<file path="src/rtl/artemis_clk_pkg.sv">
// artemis_clk_pkg: shared state encoding and default timing constants for the clock supervisor
package artemis_clk_pkg;
  typedef enum logic [2:0] {
    ST_PLL_RST   = 3'd0,
    ST_WAIT_LOCK = 3'd1,
    ST_STABLE    = 3'd2,
    ST_RUN       = 3'd3,
    ST_FAIL      = 3'd4
  } state_t;
  localparam int DEF_PLL_RST_CYCLES = 16;
  localparam int DEF_STABLE_CYCLES  = 1024;
  localparam int DEF_LOCK_TIMEOUT   = 65535;
  localparam int DEF_MAX_RETRIES    = 7;
  function automatic int cnt_w(input int n);
    return n < 1 ? 1 : $clog2(n + 1);
  endfunction
endpackage

</file>
<file path="src/rtl/artemis_sync2.sv">
// artemis_sync2: two-flop synchronizer for a single asynchronous level
module artemis_sync2 (
  input  logic clk,
  input  logic rst_n,
  input  logic d,
  output logic q
);
  logic s1;
  always_ff @(posedge clk or negedge rst_n)
    if (!rst_n) {q, s1} <= 2'b00;
    else        {q, s1} <= {s1, d};
endmodule

</file>
<file path="src/rtl/artemis_clk_supervisor.sv">
// artemis_clk_supervisor: PLL reset sequencing, lock qualification, retry/timeout and system reset release
module artemis_clk_supervisor
  import artemis_clk_pkg::*;
#(
  parameter int PLL_RST_CYCLES = DEF_PLL_RST_CYCLES,
  parameter int STABLE_CYCLES  = DEF_STABLE_CYCLES,
  parameter int LOCK_TIMEOUT   = DEF_LOCK_TIMEOUT,
  parameter int MAX_RETRIES    = DEF_MAX_RETRIES
) (
  input  logic       clk,
  input  logic       rst_n,
  input  logic       pll_locked,
  input  logic       soft_rst_req,
  output logic       pll_rst,
  output logic       sys_rst,
  output logic       ready,
  output logic       timeout_err,
  output logic [7:0] lock_lost_count,
  output logic [2:0] state
);
  localparam int RW = cnt_w(PLL_RST_CYCLES);
  localparam int TW = cnt_w(LOCK_TIMEOUT);
  localparam int SW = cnt_w(STABLE_CYCLES);
  localparam int YW = cnt_w(MAX_RETRIES);
  state_t st, nxt;
  logic locked_s, entry, lost;
  logic [RW-1:0] rst_cnt;
  logic [TW-1:0] to_cnt;
  logic [SW-1:0] stb_cnt;
  logic [YW-1:0] retry_cnt;
  artemis_sync2 u_sync (.clk(clk), .rst_n(rst_n), .d(pll_locked), .q(locked_s));
  assign state = st;
  always_comb begin
    nxt = st;
    unique case (st)
      ST_PLL_RST:   nxt = rst_cnt == RW'(PLL_RST_CYCLES - 1) ? ST_WAIT_LOCK : ST_PLL_RST;
      ST_WAIT_LOCK: nxt = locked_s ? ST_STABLE
                        : to_cnt != TW'(LOCK_TIMEOUT - 1) ? ST_WAIT_LOCK
                        : retry_cnt == YW'(MAX_RETRIES) ? ST_FAIL : ST_PLL_RST;
      ST_STABLE:    nxt = !locked_s ? ST_WAIT_LOCK
                        : stb_cnt == SW'(STABLE_CYCLES - 1) ? ST_RUN : ST_STABLE;
      ST_RUN:       nxt = (!locked_s || soft_rst_req) ? ST_PLL_RST : ST_RUN;
      ST_FAIL:      nxt = ST_FAIL;
      default:      nxt = ST_PLL_RST;
    endcase
    entry = nxt != st;
    lost  = st == ST_RUN && !locked_s;
  end
  // Outputs are registered from the next state so they change in the first cycle of that state.
  always_ff @(posedge clk or negedge rst_n) begin
    if (!rst_n) begin
      st              <= ST_PLL_RST;
      rst_cnt         <= '0;
      to_cnt          <= '0;
      stb_cnt         <= '0;
      retry_cnt       <= '0;
      pll_rst         <= 1'b1;
      sys_rst         <= 1'b1;
      ready           <= 1'b0;
      timeout_err     <= 1'b0;
      lock_lost_count <= '0;
    end else begin
      st              <= nxt;
      rst_cnt         <= (entry || st != ST_PLL_RST) ? '0 : rst_cnt + 1'b1;
      to_cnt          <= (entry || st != ST_WAIT_LOCK) ? '0 : to_cnt + 1'b1;
      stb_cnt         <= (entry || st != ST_STABLE) ? '0 : stb_cnt + 1'b1;
      retry_cnt       <= st == ST_RUN ? '0
                       : (st == ST_WAIT_LOCK && nxt == ST_PLL_RST) ? retry_cnt + 1'b1 : retry_cnt;
      pll_rst         <= nxt == ST_PLL_RST || nxt == ST_FAIL;
      sys_rst         <= nxt != ST_RUN;
      ready           <= nxt == ST_RUN;
      timeout_err     <= timeout_err || nxt == ST_FAIL;
      lock_lost_count <= (lost && lock_lost_count != 8'hFF) ? lock_lost_count + 8'd1 : lock_lost_count;
    end
  end
endmodule

</file>
<file path="config.mk">
export PLATFORM = asap7
export DESIGN_NAME = artemis_clk_supervisor
export DESIGN_NICKNAME = d
export VERILOG_FILES = /design/src/rtl/artemis_clk_pkg.sv /design/src/rtl/artemis_sync2.sv /design/src/rtl/artemis_clk_supervisor.sv
export SDC_FILE = /design/constraint.sdc
export NUM_CORES = 1
export LEC_CHECK = 0
export BUFFER_PORTS_ARGS = -buffer_cell BUFx2_ASAP7_75t_R
export CORE_ASPECT_RATIO = 2
export CORE_MARGIN = 1
export CORE_UTILIZATION = 49
export CORNER = TC
export DETAILED_ROUTE_END_ITERATION = 6
export HOLD_SLACK_MARGIN = 15.0
export PLACE_DENSITY = 0.69
export SKIP_CTS_REPAIR_TIMING = 1
export SYNTH_ARGS = -nofsm -noshare
export SYNTH_HDL_FRONTEND = slang
export SYNTH_SLANG_ARGS = --single-unit
</file>
<file path="constraint.sdc">
# times in ps, capacitances in fF
create_clock -name clk -period 900 [get_ports clk]
set_input_delay 0 -clock clk [delete_from_list [all_inputs] [get_ports clk]]
set_output_delay 0 -clock clk [all_outputs]
set_load 3 [all_outputs]
</file>
==> results.cfg, run 1 <==
[outcome]
run_status = completed

[final_layout]
final_net_count = 316
post_route_cells_drive_above_1_share_pct = 24.6
design_area_sq_um = 43.6
diodes = 0
final_core_util_pct = 61.2
fillers = 397
area_growth_pct = 22.2

[min_path]
class_of_the_tightest_hold_or_removal_check = in2reg

[floorplanning]
std_cell_rows = 44
fp.dieArea_sq_um = 113
die_width_um = 8.03
design.portCount = 19
floorplan.initialDensity_pct = 50.1
dieHeight_um = 14.1
area_of_the_core_region_sq_um = 71.2

[place]
gpl.final_weighted_congestion = 0.520
cell_area_after_placement_sq_um = 41.5
numPortBuffers = 18
post-dp-hpwl_um = 395

[synthesis]
synth_top_cell_area_share_pct = 55.3
postSynth.asyncResetShare_pct = 100
synth.most_common_cell = DFFASRHQNx1_ASAP7_75t_R
yosys_warnings = 1
cell_type_with_the_highest_aggregate_area_in_the_netlist = DFFASRHQNx1_ASAP7_75t_R
ys_seq_elements = 52
mappedNetlistArea_sq_um = 35.6
synthTopCellsByArea = DFFASRHQNx1_ASAP7_75t_R 55%, AND3x1_ASAP7_75t_R 6.9%, NAND2x1_ASAP7_75t_R 5.6%
synthFlopType = DFFASRHQNx1_ASAP7_75t_R
synthCells = 226
most_instantiated_cells_after_synthesis = 52 x DFFASRHQNx1_ASAP7_75t_R, 28 x AND3x1_ASAP7_75t_R, 25 x INVx1_ASAP7_75t_R
synthesis.area_per_instance_sq_um = 0.158
yosys.cell_types.count = 23
synth.yosys.seq_area_share_pct = 55.3

[power]
switching_share_pct = 35.3
cell_internal_pwr_uw = 104
power_leakage_uw = 0.0283
power.share.sequential_pct = 43.0
pwr-share-clk_pct = 27.1
post-layout-total-power_uw = 162
p_per_area_nw_per_um2 = 3710
p_sw_uw = 57.1
vdd_drop_max_uv = 955
p_comb_share_pct = 29.9

[sta]
tns_ps = 0
finalHoldViolCount = 0
setup_viol = 0
timing.max_slew.rel_slack_pct = 33.0
grt_setup_unrepaired = no
finClkSkew_ps = 4.44
finalCritPeriodShare_pct = 38.7
period_needed_ps = 348
maxClockFrequency_mhz = 2870
final_max_slew_viol_count = 0
max_slew.worst_pin.slew_ps = 215
whs_ps = 24.3

[drt]
final_routed_drc_violation_total = 0
wire_per_inst_um = 1.40
drtPass1Iterations = 2
avgViaCountPerCell = 5.56
first_iter_violations = 32
detail_route.wirelength_um = 562
route.antenna.remaining_nets = 0
num_vias = 2229

[setup_path]
crit_start = to_cnt[0]
critPathLaunchType = flop
worstSetupEndpointType = flop
worst_r2r_endpoint = to_cnt[15]
cp.required_ps = 943
worst-path-max-fanout = 6
timing_worst_setup_path_type = reg2reg
timing.rr.start = to_cnt[0]
critPathArrivalTime_ps = 391
r2r_cells = 6
worst_setup_path_endpoint = to_cnt[15]
setup.reg_to_reg.worst_slack_ps = 552

[clock_tree]
clkLatencyLatePin_ps = 59
cts_htree_levels = 2
clock-root-buffer = BUFx4_ASAP7_75t_R
inserted_clock_buffers = 5
max-clock-path-buffers = 2
clkTransAtPathRegs_ps = 27
tritoncts_num_sinks = 52
cts_tree = done

[flow_run]
max_cap_violations = 0

[grt]
grt_pass1_wl_um = 912
grt_remaining_overflow = 0
total_grt_usage_pct = 6.27
first_global_vias = 2156
maximum_number_of_pins_on_one_net_before_global_route_repair = 53
## critical path, stage by stage, from the launching register on
cell and delay [ps]:
DFFASRHQNx1_ASAP7_75t_R 81, OR5x1_ASAP7_75t_R 68, OR3x1_ASAP7_75t_R 45, OR3x1_ASAP7_75t_R 45, OR3x1_ASAP7_75t_R 38, XOR2x2_ASAP7_75t_R 35
AND2x2_ASAP7_75t_R 19
## flip-flops by register name, indices dropped and copies added (netlist names)
register / flops
lock_lost_count: 8
sys_rst: 1
retry_cnt: 3
timeout_err: 1
u_sync.q: 1
state: 3
ready: 1
pll_rst: 1
to_cnt: 16
stb_cnt: 11
u_sync.s1: 1
rst_cnt: 5
## area by class of cell
type / count / area [sq um] / area share [%]
clock buffers: 8 / 1.09 / 2.51
inverters: 25 / 1.09 / 2.51
multi-input cells: 144 / 14.5 / 33.3
flip-flops and latches: 52 / 19.7 / 45.2
well taps: 88 / 2.57 / 5.89
tie cells: 52 / 2.27 / 5.22
repair buffers: 32 / 2.33 / 5.35
## stage by stage
step	cells	setup WS [ps]
2_1_floorplan	277	571
3_3_place_gp	379	563
3_5_place_dp	379	559
4_1_cts	387	554
5_1_grt	401	544
6_report	401	552
## power by group through the flow
stage                     Clock [uW]  Combinational, uW  Sequential [uW]
after floorplan                    0               42.8             67.0
after global placement             0               47.0             71.1
after detailed placement           0               47.2             71.2
after CTS                       44.7               47.5             69.6
after global routing            46.2               50.9             70.6
final                           43.8               48.3             69.5
## placed cells by master (no fill, tap or decap), drive strengths merged
cell	instances
DFFASRHQN	52
OR4	8
NAND2	23
OR3	20
BUF	40
AOI21	1
NAND3	3
AND4	6
NOR2	3
OAI21	8
OA21	3
AND2	7
OR5	6
XNOR2	9
XOR2	3
TIEHI	52
OA211	2
INV	25
AO21	1
OR2	12
AND3	29
## per-layer routing
layer | global-route usage, % | wire length, um
M7 | 0 | 0
M6 | 0 | 0
M5 | 2.63 | 19
M4 | 1.76 | 21
M3 | 15.0 | 325
M2 | 10.9 | 195
## worst min-delay path by stage
stage / from / end / slack, ps / depth (start not counted)
detailed placement: pll_locked / u_sync.s1 / 5 / 1
global route: pll_locked / u_sync.s1 / 21 / 6
finish: pll_locked / u_sync.s1 / 24 / 6
CTS: pll_locked / u_sync.s1 / -62 / 1
global placement: pll_locked / u_sync.s1 / 5 / 1
floorplan: rst_n / pll_rst / -27 / 0
## logic make-up (layout without fill, tap and decap cells)
family	Yosys count	after routing	share of synthesized area, %
other	1	52	0.123
and+or+nand+nor	117	117	30.6
AOI/OAI and AO/OA	15	15	4.70
xor gates and xnor gates	12	12	5.40
buffers and inverters	29	65	3.89
DFF	52	52	55.3
No activity file was read; power rests on OpenSTA's default activity.
==> run 2: changes to the inputs <==
- clock period: 900 -> 340 ps (I/O delays scaled with it)
==> run 2 against run 1 <==
Non-clock buffer count rose by 12. Largest power group unchanged. Die area did not move. Setup slack got worse by 540 ps. Clock skew barely moved. Combinational power rose to 2.9 times the previous value. Cell count rose by 3.0%. Critical path depth did not move. Design area rose by 1.8%. Hold slack improved by 0.89 ps.
==> results.cfg, run 2 (synthesis gave the netlist of run 1 again) <==
[final_layout]
final_net_count = 328
flip_flop_count_of_the_largest_register_all_copies_and_words_added = 16
max_flop_register = to_cnt
design_area_sq_um = 44.4
fillers = 405
largest_registers = to_cnt: 16 flops, stb_cnt: 11 flops, lock_lost_count: 8 flops
diodes = 0
area_growth_pct = 24.5
post_route_cells_drive_above_1_share_pct = 27.4
mostFrequentLayoutCells = 52 x DFFASRHQNx1_ASAP7_75t_R, 52 x TIEHIx1_ASAP7_75t_R, 34 x BUFx2_ASAP7_75t_R

[place]
post-dp-hpwl_um = 424
cell_area_after_placement_sq_um = 42.5
numPortBuffers = 18
gpl.final_weighted_congestion = 0.516

[floorplanning]
fp.dieArea_sq_um = 113
area_of_the_core_region_sq_um = 71.2
std_cell_rows = 44
floorplan.initialDensity_pct = 50.1
dieHeight_um = 14.1
design.portCount = 19
die_width_um = 8.03

[flow_run]
max_cap_violations = 0

[drt]
num_vias = 2349
final_routed_drc_violation_total = 0
route.antenna.remaining_nets = 0
detail_route.wirelength_um = 584
wire_per_inst_um = 1.41
first_iter_violations = 37
avgViaCountPerCell = 5.69
drtPass1Iterations = 2

[grt]
total_grt_usage_pct = 6.60
groute.layer.m4.usage_pct = 1.55
maximum_number_of_pins_on_one_net_before_global_route_repair = 40
busiest_layer = M3
grt_remaining_overflow = 0
grt_pass1_wl_um = 966
m3_usage_pct = 15.4
globalRoutem2Util_pct = 12.3
first_global_vias = 2237

[sta]
period_needed_ps = 325
maxClockFrequency_mhz = 3070
whs_ps = 25.2
final_max_slew_viol_count = 0
max_slew.worst_pin.slew_ps = 163
finalHoldViolCount = 0
tns_ps = 0
finClkSkew_ps = 4.43
setup_viol = 0
timing.max_slew.rel_slack_pct = 48.9
finalCritPeriodShare_pct = 95.7
grt_setup_unrepaired = no

[setup_path]
critPathLaunchType = flop
cpMaxStageDelayCell = DFFASRHQNx1_ASAP7_75t_R
critical_path.cell_chain = OR5x1, OR3x1, OR3x1, OR3x1, XOR2x2, AND2x2
r2r_cells = 6
setup.reg_to_reg.worst_slack_ps = 15
path_buf_inv = 0
critPathArrivalTime_ps = 368
timing.rr.start = to_cnt[2]
worst_r2r_endpoint = to_cnt[15]
cp_common_cell = OR3x1_ASAP7_75t_R
worst-path-max-fanout = 5
worstSetupEndpointType = flop
cp.required_ps = 382
critical-path-max-stage-delay_ps = 77
timing_worst_setup_path_type = reg2reg
crit_family = simple AND/OR/NAND/NOR gates

[clock_tree]
cts_htree_levels = 2
tritoncts_num_sinks = 52
clock-root-buffer = BUFx4_ASAP7_75t_R
max-clock-path-buffers = 2
cts_tree = done
clkLatencyLatePin_ps = 59
clkTransAtPathRegs_ps = 28
inserted_clock_buffers = 5

[power]
vdd_drop_max_uv = 2290
p_per_area_nw_per_um2 = 9340
power_leakage_uw = 0.0300

[min_path]
worstHoldStart = pll_locked
class_of_the_tightest_hold_or_removal_check = in2reg
worst_hold_path.num_cells = 6
timing.hold.worst_endpoint = u_sync.s1

[outcome]
run_status = completed
run 2: cell type report:
class	instances	area [sq um]	share of cell area, %
clock buffer	8	0.831	1.87
inverter	25	1.09	2.46
multi-input combinational	144	14.5	32.7
sequential	52	19.7	44.4
tap	88	2.57	5.78
tie	52	2.27	5.13
timing repair buffer	44	3.38	7.62
run 2: worst reg2reg max path, stage delays in order (launching register included):
cell	delay, ps
DFFASRHQNx1_ASAP7_75t_R	77
OR5x1_ASAP7_75t_R	54
OR3x1_ASAP7_75t_R	41
OR3x1_ASAP7_75t_R	45
OR3x1_ASAP7_75t_R	38
XOR2x2_ASAP7_75t_R	35
AND2x2_ASAP7_75t_R	19
run 2: stage by stage:
| stage | total power, uW | instances | worst slack, ps | util (%) |
|---|---|---|---|---|
| floorplan | 291 | 277 | 10.7 | - |
| global placement | 319 | 391 | 26.2 | 59.7 |
| detailed placement | 320 | 391 | 21.5 | 59.7 |
| CTS | 414 | 399 | 17.1 | 60.9 |
| global route | 430 | 413 | 9.40 | 62.3 |
| finish | 414 | 413 | 14.5 | 62.3 |
run 2: how the worst max path moves through the flow:
stage                    from    endpoint  slack (ps)  cells after the start
finish              to_cnt[2]  to_cnt[15]          15                      6
detailed placement  to_cnt[2]  to_cnt[15]          22                      6
CTS                 to_cnt[2]  to_cnt[15]          17                      6
global placement    to_cnt[2]  to_cnt[15]          26                      6
floorplan           to_cnt[0]  to_cnt[15]          11                      6
global route        to_cnt[2]  to_cnt[15]           9                      6
run 2: power breakdown:
part / internal (uW) / switching [uW] / leakage (uW)
clock: 42.4 / 53.2 / 0.000972
combinational: 66.2 / 72.9 / 0.0213
sequential: 155 / 25.0 / 0.00780
run 2: metal layers:
layer  routed length, um  part of all wire, %
M2                   197                   34
M3                   337                   58
M4                    31                  5.3
M5                    18                  3.1
M6                     0                    0
M7                     0                    0
